==> src/rtl/mem_arb_pkg.sv <==
// Shared encodings for the unified memory-bus arbiter: FSM states, requester
// owner IDs and default priority order.
package mem_arb_pkg;

    typedef enum logic [1:0] {
        IDLE = 2'd0,
        ADDR = 2'd1,
        WAIT = 2'd2,
        RESP = 2'd3
    } state_e;

    // Owner values double as bit positions in the one-hot grant vector.
    typedef enum logic [1:0] {
        OWN_IF = 2'd0,
        OWN_RD = 2'd1,
        OWN_WR = 2'd2
    } owner_e;

    localparam owner_e PRIO_HI  = OWN_WR;
    localparam owner_e PRIO_MID = OWN_RD;
    localparam owner_e PRIO_LO  = OWN_IF;

endpackage

==> src/rtl/arb_prio.sv <==
// Combinational fixed-priority select (write > read > fetch) with a fetch
// starvation override; produces a one-hot grant indexed by owner_e.
module arb_prio
    import mem_arb_pkg::*;
(
    input  logic       if_req_i,
    input  logic       rd_req_i,
    input  logic       wr_req_i,
    input  logic       starve_hit_i,
    output logic [2:0] gnt_o
);

    logic [2:0] req;

    always_comb begin
        req         = '0;
        req[OWN_IF] = if_req_i;
        req[OWN_RD] = rd_req_i;
        req[OWN_WR] = wr_req_i;
    end

    always_comb begin
        gnt_o = '0;
        if (starve_hit_i && req[OWN_IF]) begin
            gnt_o[OWN_IF] = 1'b1;
        end else if (req[PRIO_HI]) begin
            gnt_o[PRIO_HI] = 1'b1;
        end else if (req[PRIO_MID]) begin
            gnt_o[PRIO_MID] = 1'b1;
        end else if (req[PRIO_LO]) begin
            gnt_o[PRIO_LO] = 1'b1;
        end
    end

endmodule

==> src/rtl/mem_arbiter.sv <==
// Serialises fetch, load and store requests onto one handshaked memory bus,
// returning data with a one-cycle ack and stalling the pipeline meanwhile.
module mem_arbiter
    import mem_arb_pkg::*;
#(
    parameter int unsigned ADDR_W     = 32,
    parameter int unsigned DATA_W     = 32,
    parameter int unsigned STARVE_MAX = 4,
    parameter int unsigned TIMEOUT    = 255
)(
    input  logic              clk,
    input  logic              rst,
    input  logic              if_req_i,
    input  logic [ADDR_W-1:0] if_addr_i,
    output logic [DATA_W-1:0] if_data_o,
    output logic              if_ack_o,
    input  logic              dm_rd_req_i,
    input  logic [ADDR_W-1:0] dm_rd_addr_i,
    output logic [DATA_W-1:0] dm_rd_data_o,
    output logic              dm_rd_ack_o,
    input  logic              dm_wr_req_i,
    input  logic [ADDR_W-1:0] dm_wr_addr_i,
    input  logic [DATA_W-1:0] dm_wr_data_i,
    output logic              dm_wr_ack_o,
    output logic              bus_req_o,
    output logic              bus_we_o,
    output logic [ADDR_W-1:0] bus_addr_o,
    output logic [DATA_W-1:0] bus_wdata_o,
    input  logic              bus_gnt_i,
    input  logic              bus_rvalid_i,
    input  logic [DATA_W-1:0] bus_rdata_i,
    output logic              hold_flag_o,
    output logic              err_o
);

    localparam int unsigned SV_W = $clog2(STARVE_MAX + 1);
    localparam int unsigned TO_W = $clog2(TIMEOUT + 1);

    state_e            state_q;
    owner_e            owner_q;
    logic [ADDR_W-1:0] addr_q;
    logic [DATA_W-1:0] wdata_q;
    logic              we_q;
    logic [SV_W-1:0]   starve_q, starve_d;
    logic [TO_W-1:0]   to_q;
    logic [DATA_W-1:0] if_data_q, rd_data_q;
    logic              if_ack_q, rd_ack_q, wr_ack_q, err_q;
    logic [2:0]        gnt;
    logic              starve_hit;
    logic              resp_now;

    assign starve_hit = if_req_i && (starve_q == SV_W'(STARVE_MAX));

    arb_prio u_arb_prio (
        .if_req_i     (if_req_i),
        .rd_req_i     (dm_rd_req_i),
        .wr_req_i     (dm_wr_req_i),
        .starve_hit_i (starve_hit),
        .gnt_o        (gnt)
    );

    // Starvation tracks only fetch losses at arbitration; a dropped fetch resets it.
    always_comb begin
        starve_d = starve_q;
        if (!if_req_i) begin
            starve_d = '0;
        end else if (state_q == IDLE && (|gnt)) begin
            if (gnt[OWN_IF]) begin
                starve_d = '0;
            end else if (starve_q != SV_W'(STARVE_MAX)) begin
                starve_d = starve_q + 1'b1;
            end
        end
    end

    assign resp_now = bus_rvalid_i || (to_q == TO_W'(TIMEOUT - 1));

    always_ff @(posedge clk or posedge rst) begin
        if (rst) begin
            state_q   <= IDLE;
            owner_q   <= OWN_IF;
            addr_q    <= '0;
            wdata_q   <= '0;
            we_q      <= 1'b0;
            starve_q  <= '0;
            to_q      <= '0;
            if_data_q <= '0;
            rd_data_q <= '0;
            if_ack_q  <= 1'b0;
            rd_ack_q  <= 1'b0;
            wr_ack_q  <= 1'b0;
            err_q     <= 1'b0;
        end else begin
            if_ack_q <= 1'b0;
            rd_ack_q <= 1'b0;
            wr_ack_q <= 1'b0;
            err_q    <= 1'b0;
            starve_q <= starve_d;
            case (state_q)
                IDLE: begin
                    if (|gnt) begin
                        state_q <= ADDR;
                        if (gnt[OWN_WR]) begin
                            owner_q <= OWN_WR;
                            addr_q  <= dm_wr_addr_i;
                            wdata_q <= dm_wr_data_i;
                            we_q    <= 1'b1;
                        end else if (gnt[OWN_RD]) begin
                            owner_q <= OWN_RD;
                            addr_q  <= dm_rd_addr_i;
                            wdata_q <= '0;
                            we_q    <= 1'b0;
                        end else begin
                            owner_q <= OWN_IF;
                            addr_q  <= if_addr_i;
                            wdata_q <= '0;
                            we_q    <= 1'b0;
                        end
                    end
                end
                ADDR: begin
                    if (bus_gnt_i) begin
                        to_q <= '0;
                        if (we_q) begin
                            state_q  <= RESP;
                            wr_ack_q <= 1'b1;
                        end else begin
                            state_q <= WAIT;
                        end
                    end
                end
                WAIT: begin
                    if (resp_now) begin
                        state_q <= RESP;
                        err_q   <= !bus_rvalid_i;
                        if (owner_q == OWN_IF) begin
                            if_ack_q  <= 1'b1;
                            if_data_q <= bus_rvalid_i ? bus_rdata_i : '0;
                        end else begin
                            rd_ack_q  <= 1'b1;
                            rd_data_q <= bus_rvalid_i ? bus_rdata_i : '0;
                        end
                    end else begin
                        to_q <= to_q + 1'b1;
                    end
                end
                RESP:    state_q <= IDLE;
                default: state_q <= IDLE;
            endcase
        end
    end

    assign bus_req_o    = (state_q == ADDR);
    assign bus_we_o     = bus_req_o && we_q;
    assign bus_addr_o   = addr_q;
    assign bus_wdata_o  = wdata_q;
    assign if_data_o    = if_data_q;
    assign if_ack_o     = if_ack_q;
    assign dm_rd_data_o = rd_data_q;
    assign dm_rd_ack_o  = rd_ack_q;
    assign dm_wr_ack_o  = wr_ack_q;
    assign err_o        = err_q;

    assign hold_flag_o = !rst && ((if_req_i && !if_ack_o) ||
                                  (dm_rd_req_i && !dm_rd_ack_o) ||
                                  (dm_wr_req_i && !dm_wr_ack_o));

endmodule

==> config.mk <==
export PLATFORM = asap7
export DESIGN_NAME = mem_arbiter
export DESIGN_NICKNAME = d
export VERILOG_FILES = /design/src/rtl/mem_arb_pkg.sv /design/src/rtl/arb_prio.sv /design/src/rtl/mem_arbiter.sv
export SDC_FILE = /design/constraint.sdc
export NUM_CORES = 1
export LEC_CHECK = 0
export BUFFER_PORTS_ARGS = -buffer_cell BUFx4_ASAP7_75t_R
export CORE_ASPECT_RATIO = 0.5
export CORE_MARGIN = 1.5
export CORE_UTILIZATION = 55
export CORNER = TC
export CTS_CLUSTER_DIAMETER = 5
export DETAILED_ROUTE_END_ITERATION = 8
export PLACE_DENSITY = 0.87
export SLEW_MARGIN = 0
export SYNTH_ARGS = -nofsm -noshare
export SYNTH_HDL_FRONTEND = slang
export SYNTH_HIERARCHICAL = 1
export SYNTH_MINIMUM_KEEP_SIZE = 0
export SYNTH_SLANG_ARGS = --single-unit
==> constraint.sdc <==
# times in ps, capacitances in fF
create_clock -name clk -period 1290 [get_ports clk]
set_clock_uncertainty 10 [all_clocks]
set_input_delay 129 -clock clk [delete_from_list [all_inputs] [get_ports clk]]
set_output_delay 129 -clock clk [all_outputs]
set_load 0.5 [all_outputs]
==> asap7_excerpts/config.mk <==
# Excerpt of asap7/config.mk
# A value set with ?= is a default, which the design's own settings replace.
export DONT_USE_CELLS          = *x1p*_ASAP7* *xp*_ASAP7*
export DONT_USE_CELLS          += SDF* ICG*
export IO_PLACER_H             ?= M4
export IO_PLACER_V             ?= M5
export PLACE_DENSITY ?= 0.60
export MIN_ROUTING_LAYER       ?= M2
export MIN_CLK_ROUTING_LAYER   ?= M4
export MAX_ROUTING_LAYER       ?= M7
==> asap7_excerpts/tech.lef <==
# Excerpt of asap7/lef/asap7_tech_1x_201209.lef
LAYER M2
  TYPE ROUTING ;
  DIRECTION HORIZONTAL ;
  WIDTH 0.018 ;
  PITCH 0.045 0.036 ;
END M2
LAYER M3
  TYPE ROUTING ;
  DIRECTION VERTICAL ;
  PITCH 0.036 ;
  WIDTH 0.018 ;
END M3
LAYER M4
  TYPE ROUTING ;
  DIRECTION HORIZONTAL ;
  PITCH 0.048 ;
  WIDTH 0.024 ;
END M4
LAYER M5
  TYPE ROUTING ;
  DIRECTION VERTICAL ;
  PITCH 0.048 ;
  WIDTH 0.024 ;
END M5
LAYER M6
  TYPE ROUTING ;
  DIRECTION HORIZONTAL ;
  PITCH 0.064 ;
  WIDTH 0.032 ;
END M6
LAYER M7
  TYPE ROUTING ;
  DIRECTION VERTICAL ;
  PITCH 0.064 ;
  WIDTH 0.032 ;
  TYPE ROUTING ;
  DIRECTION VERTICAL ;
END M7
# Excerpt of asap7/lef/asap7sc7p5t_28_R_1x_220121a.lef
SITE asap7sc7p5t
  CLASS CORE ;
  SIZE 0.054 BY 0.270 ;
END asap7sc7p5t
==> asap7_excerpts/setRC.tcl <==
# Excerpt of asap7/setRC.tcl
# Resistance in kohm and capacitance in fF, per um of wire. Final timing uses extracted values instead.
set_layer_rc -layer M2 -resistance 4.62311E-02 -capacitance 1.84542E-01
set_layer_rc -layer M3 -resistance 3.63251E-02 -capacitance 1.53955E-01
set_layer_rc -layer M4 -resistance 2.03083E-02 -capacitance 1.89434E-01
set_layer_rc -layer M5 -resistance 1.93005E-02 -capacitance 1.71593E-01
set_layer_rc -layer M6 -resistance 1.18619E-02 -capacitance 1.76146E-01
set_layer_rc -layer M7 -resistance 1.25311E-02 -capacitance 1.47030E-01
set_wire_rc -signal -resistance 3.23151E-02 -capacitance 1.73323E-01
set_wire_rc -clock -resistance 5.13971E-02 -capacitance 1.44549E-01
==> asap7_excerpts/cells.lib <==
/* Excerpt of the cell library that the flow read, with its values unchanged. Cells: for some kinds
   of gate, the type with the most instances after synthesis (run 1). Some cells of the worst setup
   path after synthesis (run 1) are included. Delay tables are given for some arcs of that path. All
   files have the units and conditions of the first. Other cells, attributes and tables are omitted.
   */
/* asap7/lib/NLDM/asap7sc7p5t_INVBUF_RVT_TT_nldm_220122.lib.gz */
library (asap7sc7p5t_INVBUF_RVT_TT_nldm_211120) {
  delay_model : table_lookup;
  capacitive_load_unit (1,ff);
  leakage_power_unit : "1pW";
  time_unit : "1ps";
  voltage_unit : "1V";
  input_threshold_pct_fall : 50;
  input_threshold_pct_rise : 50;
  nom_temperature : 25;
  nom_voltage : 0.7;
  output_threshold_pct_fall : 50;
  output_threshold_pct_rise : 50;
  slew_lower_threshold_pct_fall : 10;
  slew_lower_threshold_pct_rise : 10;
  slew_upper_threshold_pct_fall : 90;
  slew_upper_threshold_pct_rise : 90;
  operating_conditions (PVT_0P7V_25C) {
    process : 1;
    temperature : 25;
    voltage : 0.7;
  }
  lu_table_template (delay_template_7x7_x1) {
    variable_1 : input_net_transition;
    variable_2 : total_output_net_capacitance;
  }
  cell (INVx1_ASAP7_75t_R) {
    area : 0.04374;
    leakage_power () {
      value : 51.1588;
    }
    pin (Y) {
      direction : output;
      function : "!A";
      timing () {
        related_pin : "A";
        timing_sense : negative_unate;
        timing_type : combinational;
        cell_rise (delay_template_7x7_x1) {
          index_1 ("5, 10, 20, 40, 80, 160, 320");
          index_2 ("0.72, 1.44, 2.88, 5.76, 11.52, 23.04, 46.08");
          values ( \
            "6.90715, 9.84125, 15.5755, 26.9756, 49.6911, 95.0852, 185.841", \
            "8.69936, 11.6159, 17.3129, 28.738, 51.4415, 96.774, 187.526", \
            "11.5932, 15.2686, 21.1646, 32.4575, 55.0418, 100.506, 191.151", \
            "15.6899, 20.6986, 28.2361, 39.9619, 62.513, 107.798, 198.791", \
            "21.0838, 28.1233, 38.7407, 54.3196, 77.9532, 123.03, 213.516", \
            "28.5652, 38.3047, 53.061, 74.7708, 106.1, 154.007, 243.749", \
            "38.8422, 52.0426, 72.259, 102.852, 146.785, 210.057, 305.864" \
          );
        }
      }
    }
    pin (A) {
      direction : input;
      capacitance : 0.619928;
    }
  }
}
/* asap7/lib/NLDM/asap7sc7p5t_SEQ_RVT_TT_nldm_220123.lib */
library (asap7sc7p5t_SEQ_RVT_TT_nldm_220123) {
  cell (DFFASRHQNx1_ASAP7_75t_R) {
    area : 0.37908;
    leakage_power () {
      value : 288.555;
    }
    pin (QN) {
      direction : output;
      function : "IQN";
    }
    pin (CLK) {
      direction : input;
      capacitance : 0.462899;
    }
    pin (D) {
      direction : input;
      capacitance : 0.561679;
    }
    pin (RESETN) {
      direction : input;
      capacitance : 0.73979;
    }
    pin (SETN) {
      direction : input;
      capacitance : 1.07945;
    }
    ff (IQN,IQNN) {
      clear : "!SETN";
      clocked_on : "CLK";
      next_state : "!D";
      preset : "!RESETN";
    }
  }
}
/* asap7/lib/NLDM/asap7sc7p5t_SIMPLE_RVT_TT_nldm_211120.lib.gz */
library (asap7sc7p5t_SIMPLE_RVT_TT_nldm_211120) {
  lu_table_template (delay_template_7x7_x1) {
    variable_1 : input_net_transition;
    variable_2 : total_output_net_capacitance;
  }
  cell (AND2x2_ASAP7_75t_R) {
    area : 0.08748;
    pin (Y) {
      direction : output;
      function : "(A * B)";
      timing () {
        related_pin : "A";
        timing_sense : positive_unate;
        timing_type : combinational;
        cell_rise (delay_template_7x7_x1) {
          index_1 ("5, 10, 20, 40, 80, 160, 320");
          index_2 ("1.44, 2.88, 5.76, 11.52, 23.04, 46.08, 92.16");
          values ( \
            "19.6216, 23.2398, 29.5261, 41.2692, 64.2117, 109.877, 201.055", \
            "20.8447, 24.452, 30.7625, 42.4974, 65.4453, 111.108, 202.296", \
            "23.1758, 26.7769, 33.0713, 44.8158, 67.7661, 113.436, 204.627", \
            "27.0086, 30.6699, 37.0588, 48.8393, 71.7961, 117.465, 208.665", \
            "32.5151, 36.3332, 42.7729, 54.6231, 77.6868, 123.309, 214.527", \
            "39.8193, 43.8073, 50.371, 62.3047, 85.3801, 131.204, 222.435", \
            "48.5292, 52.9211, 59.8554, 71.9447, 95.0165, 140.764, 232.079" \
          );
        }
      }
    }
    pin (A) {
      direction : input;
      capacitance : 0.483326;
    }
    pin (B) {
      direction : input;
      capacitance : 0.526322;
    }
  }
  cell (NAND2x1_ASAP7_75t_R) {
    area : 0.08748;
    leakage_power () {
      value : 91.2355;
    }
    pin (Y) {
      direction : output;
      function : "(!A) + (!B)";
    }
    pin (A) {
      direction : input;
      capacitance : 0.990183;
    }
    pin (B) {
      direction : input;
      capacitance : 0.990331;
    }
  }
}
### The excerpt's cells in the synthesized netlist (run 1)

Cells by type:

| library cell | count | total area (um^2) |
|---|---|---|
| INVx1 | 181 | 7.917 |
| DFFASRHQNx1 | 147 | 55.725 |
| NAND2x1 | 70 | 6.124 |
| AND2x2 | 13 | 1.137 |
| types not in the excerpt (24) | 334 | 34.073 |
| all cells | 745 | 104.976 |

### Cell delays on the worst setup path before layout (run 1)

Ideal clock, no wire load.

| launch | value |
|---|---|
| kind | in2out |
| arrival at the input port | 129.0 ps |

Arc by arc:

| library cell | timing arc | transitions | input transition (ps) | load capacitance (fF) | arc delay (ps) | output arrival (ps) |
|---|---|---|---|---|---|---|
| INVx1 | A->Y | fall->rise | 0.0 | 109.23 | 432.9 | 561.9 |
| AND2x2 | A->Y | rise->rise | 951.4 | 0.50 | 79.0 | 640.9 |

| at the end point | value |
|---|---|
| data arrival time | 640.9 ps |
| data required time | 1,151.0 ps |
| setup slack | 510.1 ps |

==> run summary, run 1 <==
Commonest cells after routing, fill and taps aside - 302 x BUFx4, 180 x INVx1, 147 x DFFASRHQNx1, 147 x TIEHIx1, 70 x NAND2x1
Ratio of cells with drive above 1 in the final layout - 36.9%
TritonCTS clock tree - built
Setup ws final - 825 ps
Worst EP arrival - 515 ps
Worst Hold End - bus_addr_o[31]
Fin util - 79.0%
R2r endpoint - bus_addr_o[12]
Syn-to-layout area delta - 38.7%
Fin crit period - 465 ps
Vias - 8741
Reg2reg setup slack - 825 ps
Crit-path slowest cell - DFFASRHQNx1
Max incr delay on CP - 67 ps
Hold_buf cts - 0
Critical path, cell by cell - INVx1, AND4x1, NAND2x1, AND3x2, BUFx3, OR3x1, AND2x2, OA211x2, AOI21x1
Ant diodes - 0
Final antenna-violating net count - 0
Core Region - 184 sq um
Hold path startpoint - bus_addr_o[31]
Setup_tns - 0 ps
Cells after Synth - 745
Ys Warns - 33
Routed WL - 2750 um
#FFs+latches synth - 147
DR WL M3 - 1270 um
Worst skew pair latency - 84 ps
Fin crit share - 36.0%
RSZ-0062 raised after global routing - no
Layout Cells excl Fill - 1245
CTS buffer count - 17
Hold Path Stages - 1
Clock Pin Slew Worst Setup and Hold Paths - 17 ps
Synth cell types - 28
Fraction of registers with async set/reset - 100%
R2R cell count - 9
Tot Pwr - 0.644 mW
M4 routed WL - 448 um
Wl on M2 - 811 um
Final slew viol count - 0
# H-tree levels - 4
DPL Wire Length - 2080 um
Syn_area_per_cell - 0.141 sq um
Die Ht - 12.8 um
Pre-Repair DR Iteration Count - 4
Largest net degree at the start of global routing - 90
CTS sink count - 147
Class of the most critical setup path - reg2reg
Post-route DRC - 0
Avg WL per Cell - 2.21 um
First-pass GRT wire length - 4260 um
Post_cts resized - 0
Root Driver - BUFx4
# port buffers - 301
Vias in the first global route - 8138
Worst Max-Slew Pin Slew - 227 ps
Crit end category - register
Startpoint Class - register
Worst rel slew slack - 29.1%
Seq/Total Area, Yosys - 53.1%
Clock buffer depth - 2
Endpoints failing hold - 0
Overflow after GRT - 0
Peak VDD IR - 1370 uV
Count of final setup violators - 0
Post-synth top flop - DFFASRHQNx1
DP Cell Count - 1214
Std-Cell Rows - 35
Most common cell after layout, fill and taps aside - BUFx4
Worst Hold Class - reg2reg
Initial core utilization - 57.0%
Worst r2r src - starve_q[2]
Die area - 288 sq um
Vias per cell - 7.02
I/O pin count - 302
PwrDens - 4430 nW/um^2
Placer Congestion - 0.572
Post-Syn Area - 105 sq um
Post-CTS Setup Bufs - 0
Fmax - 2150 MHz
Crit-path max FO - 66
Max-cap violations - 0
Total track usage - 11.6%
Pre-CTS setup slack - 749 ps
Critical Path RT - 1340 ps
Leakage power - 107 nW
Die W - 22.5 um
Status - completed
Nets@finish - 1330
Initial DRC count - 324
Worst setup path start - starve_q[2]
worst max-delay path: cells and delay by family, from the launching register on:
family	cells	cell delay (ps)
AOI/OAI and AO/OA	2	80
buffers and inverters	2	77
DFF	1	67
and+or+nand+nor	5	192
cell usage after synthesis (2+ instances only):
library cell	n	area, sq um
NOR2x1	7	0.612
AO32x1	66	7.70
OR2x2	2	0.175
AO21x1	37	3.24
OR3x1	5	0.437
BUFx2	47	3.43
AND3x1	38	3.32
OR5x1	4	0.467
XOR2x2	3	0.481
AOI21x1	32	3.73
NAND2x1	70	6.12
BUFx6f	3	0.437
DFFASRHQNx1	147	55.7
INVx1	181	7.92
AND2x2	13	1.14
AND4x1	3	0.306
OA211x2	36	4.20
OA21x2	37	3.78
BUFx3	3	0.262
OAI21x1	3	0.350
per-stage QoR:
step | hold WS [ps] | area [sq um]
floorplan | 46.0 | 111
finish | 47.2 | 146
global placement | 48.0 | 140
CTS | 47.9 | 146
detailed placement | 48.1 | 140
global route | 48.9 | 146
per-layer routing:
| metal | part of all wire, % | track usage (%) |
|---|---|---|
| M2 | 30 | 23.1 |
| M3 | 46 | 22.1 |
| M4 | 16 | 6.68 |
| M5 | 7.7 | 5.54 |
| M6 | 0 | 0 |
| M7 | 0 | 0 |
kinds of logic after synthesis:
family                 synth area share (%)
buffers and inverters                  11.5
flip-flops                             53.1
AND/OR/NAND/NOR                        12.3
other                                0.0417
AO/OA/AOI/OAI                          22.6
XOR/XNOR                              0.458
state kept, by name (all words and copies together), names as in the netlist:
signal	count
bus_addr_o	32
bus_wdata_o	32
dm_rd_data_o	32
if_data_o	32
to_q	8
starve_q	3
owner_q	2
state_q	2
dm_rd_ack_o	1
dm_wr_ack_o	1
err_o	1
if_ack_o	1
report_power, final:
group | switching [mW] | total, mW | internal, mW
Clock | 0.0550 | 0.122 | 0.0671
Combinational | 0.115 | 0.278 | 0.163
Sequential | 0.0288 | 0.245 | 0.216
how the worst max path moves through the flow:
stage / to / slack, ps / cells past startpoint
after floorplan: hold_flag_o / 510 / 2
after global placement: bus_addr_o[17] / 760 / 9
after detailed placement: bus_addr_o[16] / 749 / 9
after CTS: bus_addr_o[12] / 816 / 9
after global routing: bus_addr_o[13] / 807 / 9
final: bus_addr_o[12] / 825 / 9
layout make-up:
cell class                 count  area [sq um]
clock buffer                  21          3.99
clock inverter                10          1.11
fill                         867          38.6
inverter                     181          7.96
multi-input combinational    363          37.2
sequential                   147          55.7
tap                           70          2.04
tie                          147          6.43
timing repair buffer         306          31.2
Note: power is estimated with default switching activity, not from simulation.
==> run 2: changes to the inputs <==
- ABC_AREA: default -> 1
- CORE_UTILIZATION: 55 -> 48
- PLACE_DENSITY: 0.87 -> 0.79
- clock period: 1290 -> 410 ps (I/O delays scaled with it)
==> run 2 against run 1 <==
Against the previous run: clock power grew to 4.3 times the previous value; sequential share of layout area is 5.7 points lower; worst setup slack worse by 790 ps; critical path type unchanged; largest power group unchanged; final area is 18% higher.
==> run summary, run 2 <==
Layout Cells excl Fill - 1462 (+17%)
Startpoint Class - register
CP top delay family - simple AND/OR/NAND/NOR gates
Crit-path max FO - 66 (unchanged)
Pre-Repair DR Iteration Count - 4 (unchanged)
Wl on M2 - 951 um (+17%)
Fin crit period - 379 ps (-86.0 ps)
Post-Syn Area - 122 sq um (+17%)
Final hold slack - 1.29 ps (-45.9 ps)
Yosys top cell area share - 45.6% (-7.5 points)
Worst Max-Slew Pin Slew - 228 ps (+0.622 ps)
PwrDens - 14600 nW/um^2 (+230%)
Tot Pwr - 2.50 mW (+290%)
Worst skew pair latency - 79 ps (-5 ps)
Final antenna-violating net count - 0 (unchanged)
R2R cell count - 10 (+1)
GR Util M2 - 19.6% (-3.5 points)
Post-CTS Setup Bufs - 0 (unchanged)
Largest net degree at the start of global routing - 148 (+64%)
Crit end category - register
Commonest cells after routing, fill and taps aside - 301 x BUFx4, 155 x INVx1, 147 x DFFASRHQNx1, 147 x TIEHIx1, 111 x NOR2x1
# port buffers - 301 (unchanged)
DP Cell Count - 1345 (+11%)
Seq/Total Area, Yosys - 45.6% (-7.5 points)
TritonCTS clock tree - built
Status - completed
Setup ws final - 31.0 ps (-794 ps)
Reg2reg setup slack - 31 ps (-794 ps)
Clock power share - 20.8% (+1.9 points)
Max incr delay on CP - 64 ps (-3 ps)
Die W - 25.6 um (+13%)
Commonest cells in the netlist - 157 x INVx1, 147 x DFFASRHQNx1, 111 x NOR2x1
First-pass GRT wire length - 4820 um (+13%)
Post-synthesis xor/xnor area fraction - 0% (-0.46 points)
Critical path depth in cells - 10 (+1)
Setup_tns - 0 ps (unchanged)
Critical Path RT - 458 ps (-882 ps)
Vias per cell - 6.52 (-7.1%)
Cells after Synth - 850 (+14%)
Worst rel slew slack - 28.9% (-0.19 points)
Avg WL per Cell - 2.13 um (-3.3%)
Post-synthesis simple-gate area fraction - 25.2% (+13 points)
Syn-to-layout area delta - 40.0%
Leakage power - 126 nW (+18%)
Switching power - 0.880 mW (+340%)
Internal power - 1.62 mW (+260%)
Post_cts resized - 0 (unchanged)
Ant diodes - 0 (unchanged)
Largest family of logic cells by synthesized area - simple AND/OR/NAND/NOR gates
M4 routed WL - 243 um (-46%)
Fillers - 1193 (+38%)
Worst r2r src - starve_q[2]
Syn_area_per_cell - 0.144 sq um (+2.1%)
Hold_buf cts - 67 (+67)
Die area - 365 sq um (+27%)
Multi-input combinational cell area - 53.9 sq um (+45%)
Pre-CTS setup slack - 48.2 ps (-701 ps)
Std-Cell Rows - 41 (+17%)
Worst EP arrival - 427 ps (-88 ps)
Total track usage - 10.4% (-1.2 points)
Critical path, cell by cell - INVx1, AND4x1, NAND2x2, AND2x4, NOR2x2, NAND2x1, AND2x4, BUFx10, NOR2x1, AO21x1
Synth area leaders - DFFASRHQNx1 46%, NOR2x1 7.9%, NOR2x2 7.7%, AOI21x1 6.7%, INVx1 5.6%
Class of the most critical setup path - reg2reg
Combinational power share - 48.1% (+5.0 points)
Post-route DRC - 0 (unchanged)
Initial core utilization - 49.1% (-7.9 points)
Synth cell types - 29 (+3.6%)
Clock Pin Slew Worst Setup and Hold Paths - 13 ps (-4 ps)
Vias - 9537 (+9.1%)
Ratio of cells with drive above 1 in the final layout - 42.4% (+5.5 points)
Root Driver - BUFx8
Endpoints failing hold - 0 (unchanged)
M4 Use GR - 3.08% (-3.6 points)
Final slew viol count - 0 (unchanged)
Placer Congestion - 0.550 (-3.7%)
Ys Warns - 33 (unchanged)
Initial DRC count - 196 (-40%)
Max-cap violations - 0 (unchanged)
Bufs and invs on worst path - 2 (unchanged)
Most frequent cell after synthesis - INVx1
Worst Hold Class - in2async
#FFs+latches synth - 147 (unchanged)
DR WL M3 - 1570 um (+23%)
Vias in the first global route - 9140 (+12%)
Most common cell after layout, fill and taps aside - BUFx4
CTS sink count - 147 (unchanged)
Core Region - 249 sq um (+35%)
Adder-cell area share of the yosys netlist - 0% (unchanged)
Sequential cell area - 55.7 sq um (unchanged)
# H-tree levels - 4 (unchanged)
Fraction of registers with async set/reset - 100% (unchanged)
Overflow after GRT - 0 (unchanged)
Compound-gate portion of the synthesized area - 18.9% (-3.7 points)
Routed WL - 3120 um (+14%)
GR peak layer - M3
M3 Resource Use GR - 21.3% (-0.79 points)
Sw Ratio - 35.2% (+4.5 points)
DPL Wire Length - 2330 um (+12%)
CTS buffer count - 17 (unchanged)
Fin crit share - 92.4% (+56 points)
Seq pwr share - 31.1% (-6.9 points)
Post-synth top flop - DFFASRHQNx1
RSZ-0062 raised after global routing - no
Clock buffer depth - 2 (unchanged)
Crit-path slowest cell - DFFASRHQNx1
Top cell type by total area after synthesis - DFFASRHQNx1
Most common cell type on the critical path - AND2x4
Die Ht - 14.3 um (+12%)
I/O pin count - 302 (unchanged)
R2r endpoint - bus_addr_o[13]
Fmax - 2640 MHz (+23%)
Nets@finish - 1534 (+15%)
Peak VDD IR - 7160 uV (+420%)
Count of final setup violators - 0 (unchanged)
run 2: changes by cell type in the layout (fill, tap and decap cells not counted), sizes merged, moves of 10 or more:
cell / change
NOR2: +169
BUF: +93
AO32: -66
AND2: +58
NAND2: -43
AOI21: +38
OA211: -35
AO22: +33
OA21: -33
AO221: +31
AND3: -30
INV: -17
AO21: +10
run 2: routing by layer:
metal  share of wire, %  vias to the layer above
M7                    0                        -
M6                    0                        0
M5                   11                        2
M4                  7.8                      304
M3                   50                      647
M2                   30                     5029
M1                    -                     3555
run 2: cell type report:
cell class              count  share of cell area (%)
clock inverters            11                   0.537
multi-input cells         493                    31.5
well taps                  82                    1.40
tie cells                 147                    3.76
repair buffers            399                    22.5
flip-flops and latches    147                    32.5
inverters                 162                    4.22
clock buffers              21                    3.53
run 2: logic make-up after synthesis:
group,after synthesis
AOI/OAI and AO/OA,198
buffers and inverters,209
DFF,147
other,1
and+or+nand+nor,295
run 2: how the worst max path moves through the flow:
| stage | from | to | slack, ps |
|---|---|---|---|
| final | starve_q[2] | bus_addr_o[13] | 31 |
| after global routing | starve_q[2] | bus_addr_o[5] | 20 |
| after CTS | starve_q[2] | bus_addr_o[8] | 46 |
| after detailed placement | starve_q[2] | bus_addr_o[5] | 48 |
| after global placement | starve_q[2] | bus_addr_o[9] | 57 |
| after floorplan | rst | hold_flag_o | 46 |
run 2: worst min-delay path, stage by stage:
cell	delay (ps)
BUFx4	23
INVx4	8
BUFx10	48
run 2: power groups by stage:
stage	Combinational, mW	Clock [mW]	Sequential (mW)
2_1_floorplan	0.784	0	0.771
3_3_place_gp	1.18	0	0.781
3_5_place_dp	1.20	0	0.783
4_1_cts	1.21	0.524	0.776
5_1_grt	1.27	0.537	0.786
6_report	1.20	0.520	0.776
run 2: metrics by stage:
stage          utilization [%]  cell area (sq um)
2_1_floorplan                -                129
3_3_place_gp              63.4                158
3_5_place_dp              63.4                158
4_1_cts                   68.2                170
5_1_grt                   68.7                171
6_report                  68.7                171
==> run 3: changes to the inputs <==
- BUFFER_PORTS_ARGS: -buffer_cell BUFx4_ASAP7_75t_R -> -buffer_cell BUFx2_ASAP7_75t_R
==> run 3 against run 2 <==
Against the previous run: cell count up 5.5%; register-to-register slack worse by 4 ps; critical path depth unchanged; first-iteration DRC count up 9.7%; sequential power about the same; combinational power down 8%; clock power up 7.5%; non-clock buffer count up 81; clock-buffer cell count up 7; global-route usage up 0.22 points; largest power group unchanged.
==> run summary, run 3 (synthesized netlist as in run 2, its figures left out) <==
M4 routed WL - 313 um (+29%)
Fin crit share - 93.3% (+0.86 points)
Fin crit period - 382 ps (+3.54 ps)
Fin util - 67.7% (-0.96 points)
Placed cell area - 149 sq um (-5.5%)
Die area - 365 sq um (unchanged)
# H-tree levels - 4 (unchanged)
Overflow after GRT - 0 (unchanged)
Setup_tns - 0 ps (unchanged)
Worst Max-Slew Pin Slew - 180 ps (-47.9 ps)
Tot Pwr - 2.43 mW (-2.6%)
Root Driver - BUFx8
Ratio of cells with drive above 1 in the final layout - 45.6% (+3.2 points)
Status - completed
Core Region - 249 sq um (unchanged)
DR WL M3 - 1680 um (+7.1%)
Fmax - 2610 MHz (-0.93%)
Multi-input combinational cell area - 53.9 sq um (unchanged)
Worst rel slew slack - 43.8% (+15 points)
Placer Congestion - 0.563 (+2.3%)
Sequential cell area - 55.7 sq um (unchanged)
Worst skew pair latency - 78 ps (about the same)
Ant diodes - 0 (unchanged)
Initial core utilization - 49.1% (unchanged)
Most common cell after layout, fill and taps aside - BUFx2
Vias in the first global route - 9719 (+6.3%)
Peak VDD IR - 6600 uV (-7.8%)
Total track usage - 10.6% (+0.22 points)
Final hold slack - 2.30 ps (+1.01 ps)
# port buffers - 301 (unchanged)
Final slew viol count - 0 (unchanged)
Count of final setup violators - 0 (unchanged)
Clock Pin Slew Worst Setup and Hold Paths - 13 ps (about the same)
Post-route DRC - 0 (unchanged)
Worst EP arrival - 429 ps (+2 ps)
Startpoint Class - register
Worst Hold Class - in2reg
RSZ-0062 raised after global routing - no
Critical Path RT - 456 ps (about the same)
Max-cap violations - 0 (unchanged)
Clock buffer depth - 2 (unchanged)
CTS buffer count - 17 (unchanged)
Crit-path max FO - 52 (-21%)
Die W - 25.6 um (unchanged)
Largest net degree at the start of global routing - 71 (-52%)
DPL Wire Length - 2330 um (+0.16%)
Post_cts resized - 0 (unchanged)
Routed WL - 3220 um (+3.1%)
Crit end category - register
Std-Cell Rows - 41 (unchanged)
Vias - 10000 (+5.1%)
Pre-Repair DR Iteration Count - 4 (unchanged)
Hold_buf cts - 155 (+130%)
Final antenna-violating net count - 0 (unchanged)
First-pass GRT wire length - 4960 um (+3.1%)
I/O pin count - 302 (unchanged)
Avg WL per Cell - 2.09 um (-2.3%)
Initial DRC count - 215 (+9.7%)
PwrDens - 14400 nW/um^2 (-1.2%)
TritonCTS clock tree - built
Vias per cell - 6.49 (-0.46%)
Die Ht - 14.3 um (unchanged)
Design Area, Final - 169 sq um (-1.4%)
Post-CTS Setup Bufs - 0 (unchanged)
Fillers - 1133 (-5.0%)
Nets@finish - 1615 (+5.3%)
Wl on M2 - 937 um (-1.5%)
CTS sink count - 147 (unchanged)
Syn-to-layout area delta - 38.0%
Leakage power - 116 nW (-7.7%)
Class of the most critical setup path - reg2reg
Endpoints failing hold - 0 (unchanged)
Commonest cells after routing, fill and taps aside - 464 x BUFx2, 155 x INVx1, 147 x DFFASRHQNx1, 147 x TIEHIx1, 111 x NOR2x1
[run 3: cell type report]
cell class / instances / share of cell area [%]
repair buffers: 480 / 21.0
well taps: 82 / 1.42
clock buffers: 28 / 4.31
clock inverters: 4 / 0.199
flip-flops and latches: 147 / 33.0
tie cells: 147 / 3.81
multi-input cells: 493 / 32.0
inverters: 162 / 4.28
[run 3: metrics by stage]
step	cells	setup WS (ps)
2_1_floorplan	996	46.1
6_report	1543	27.5
4_1_cts	1536	42.5
5_1_grt	1543	21.8
3_5_place_dp	1349	43.5
3_3_place_gp	1349	55.6
[run 3: where the power goes]
part | internal (mW) | total, mW | switching, mW
sequential | 0.685 | 0.777 | 0.0914
combinational | 0.493 | 1.10 | 0.603
clock | 0.372 | 0.559 | 0.187
total | 1.55 | 2.43 | 0.882
[run 3: final timing paths]
path	from	endpoint	depth (start not counted)	slack [ps]
max in group asynchronous	rst	bus_wdata_o[6]	6	241
min	if_addr_i[19]	bus_addr_o[19]	3	2
max	starve_q[2]	bus_addr_o[18]	10	28
max reg2reg	starve_q[2]	bus_addr_o[18]	10	28
min in group asynchronous	rst	dm_rd_data_o[21]	5	15
min reg2reg	to_q[6]	to_q[6]	1	53
[run 3: critical path: stages, from the launching register on]
cell,delay [ps]
DFFASRHQNx1,64
INVx1,23
AND4x1,44
NAND2x2,15
AND2x4,27
NOR2x2,14
NAND2x1,18
AND2x4,35
BUFx6f,37
NOR2x1,22
AO21x1,21
[run 3: routing by layer]
layer  part of all wire, %  global-route usage, %  up-vias
M7                       0                      0        -
M6                       0                      0        0
M5                     8.9                   5.92        0
M4                     9.7                   2.93      296
M3                      52                   23.0      778
M2                      29                   20.1     5228
M1                       -                      -     3717
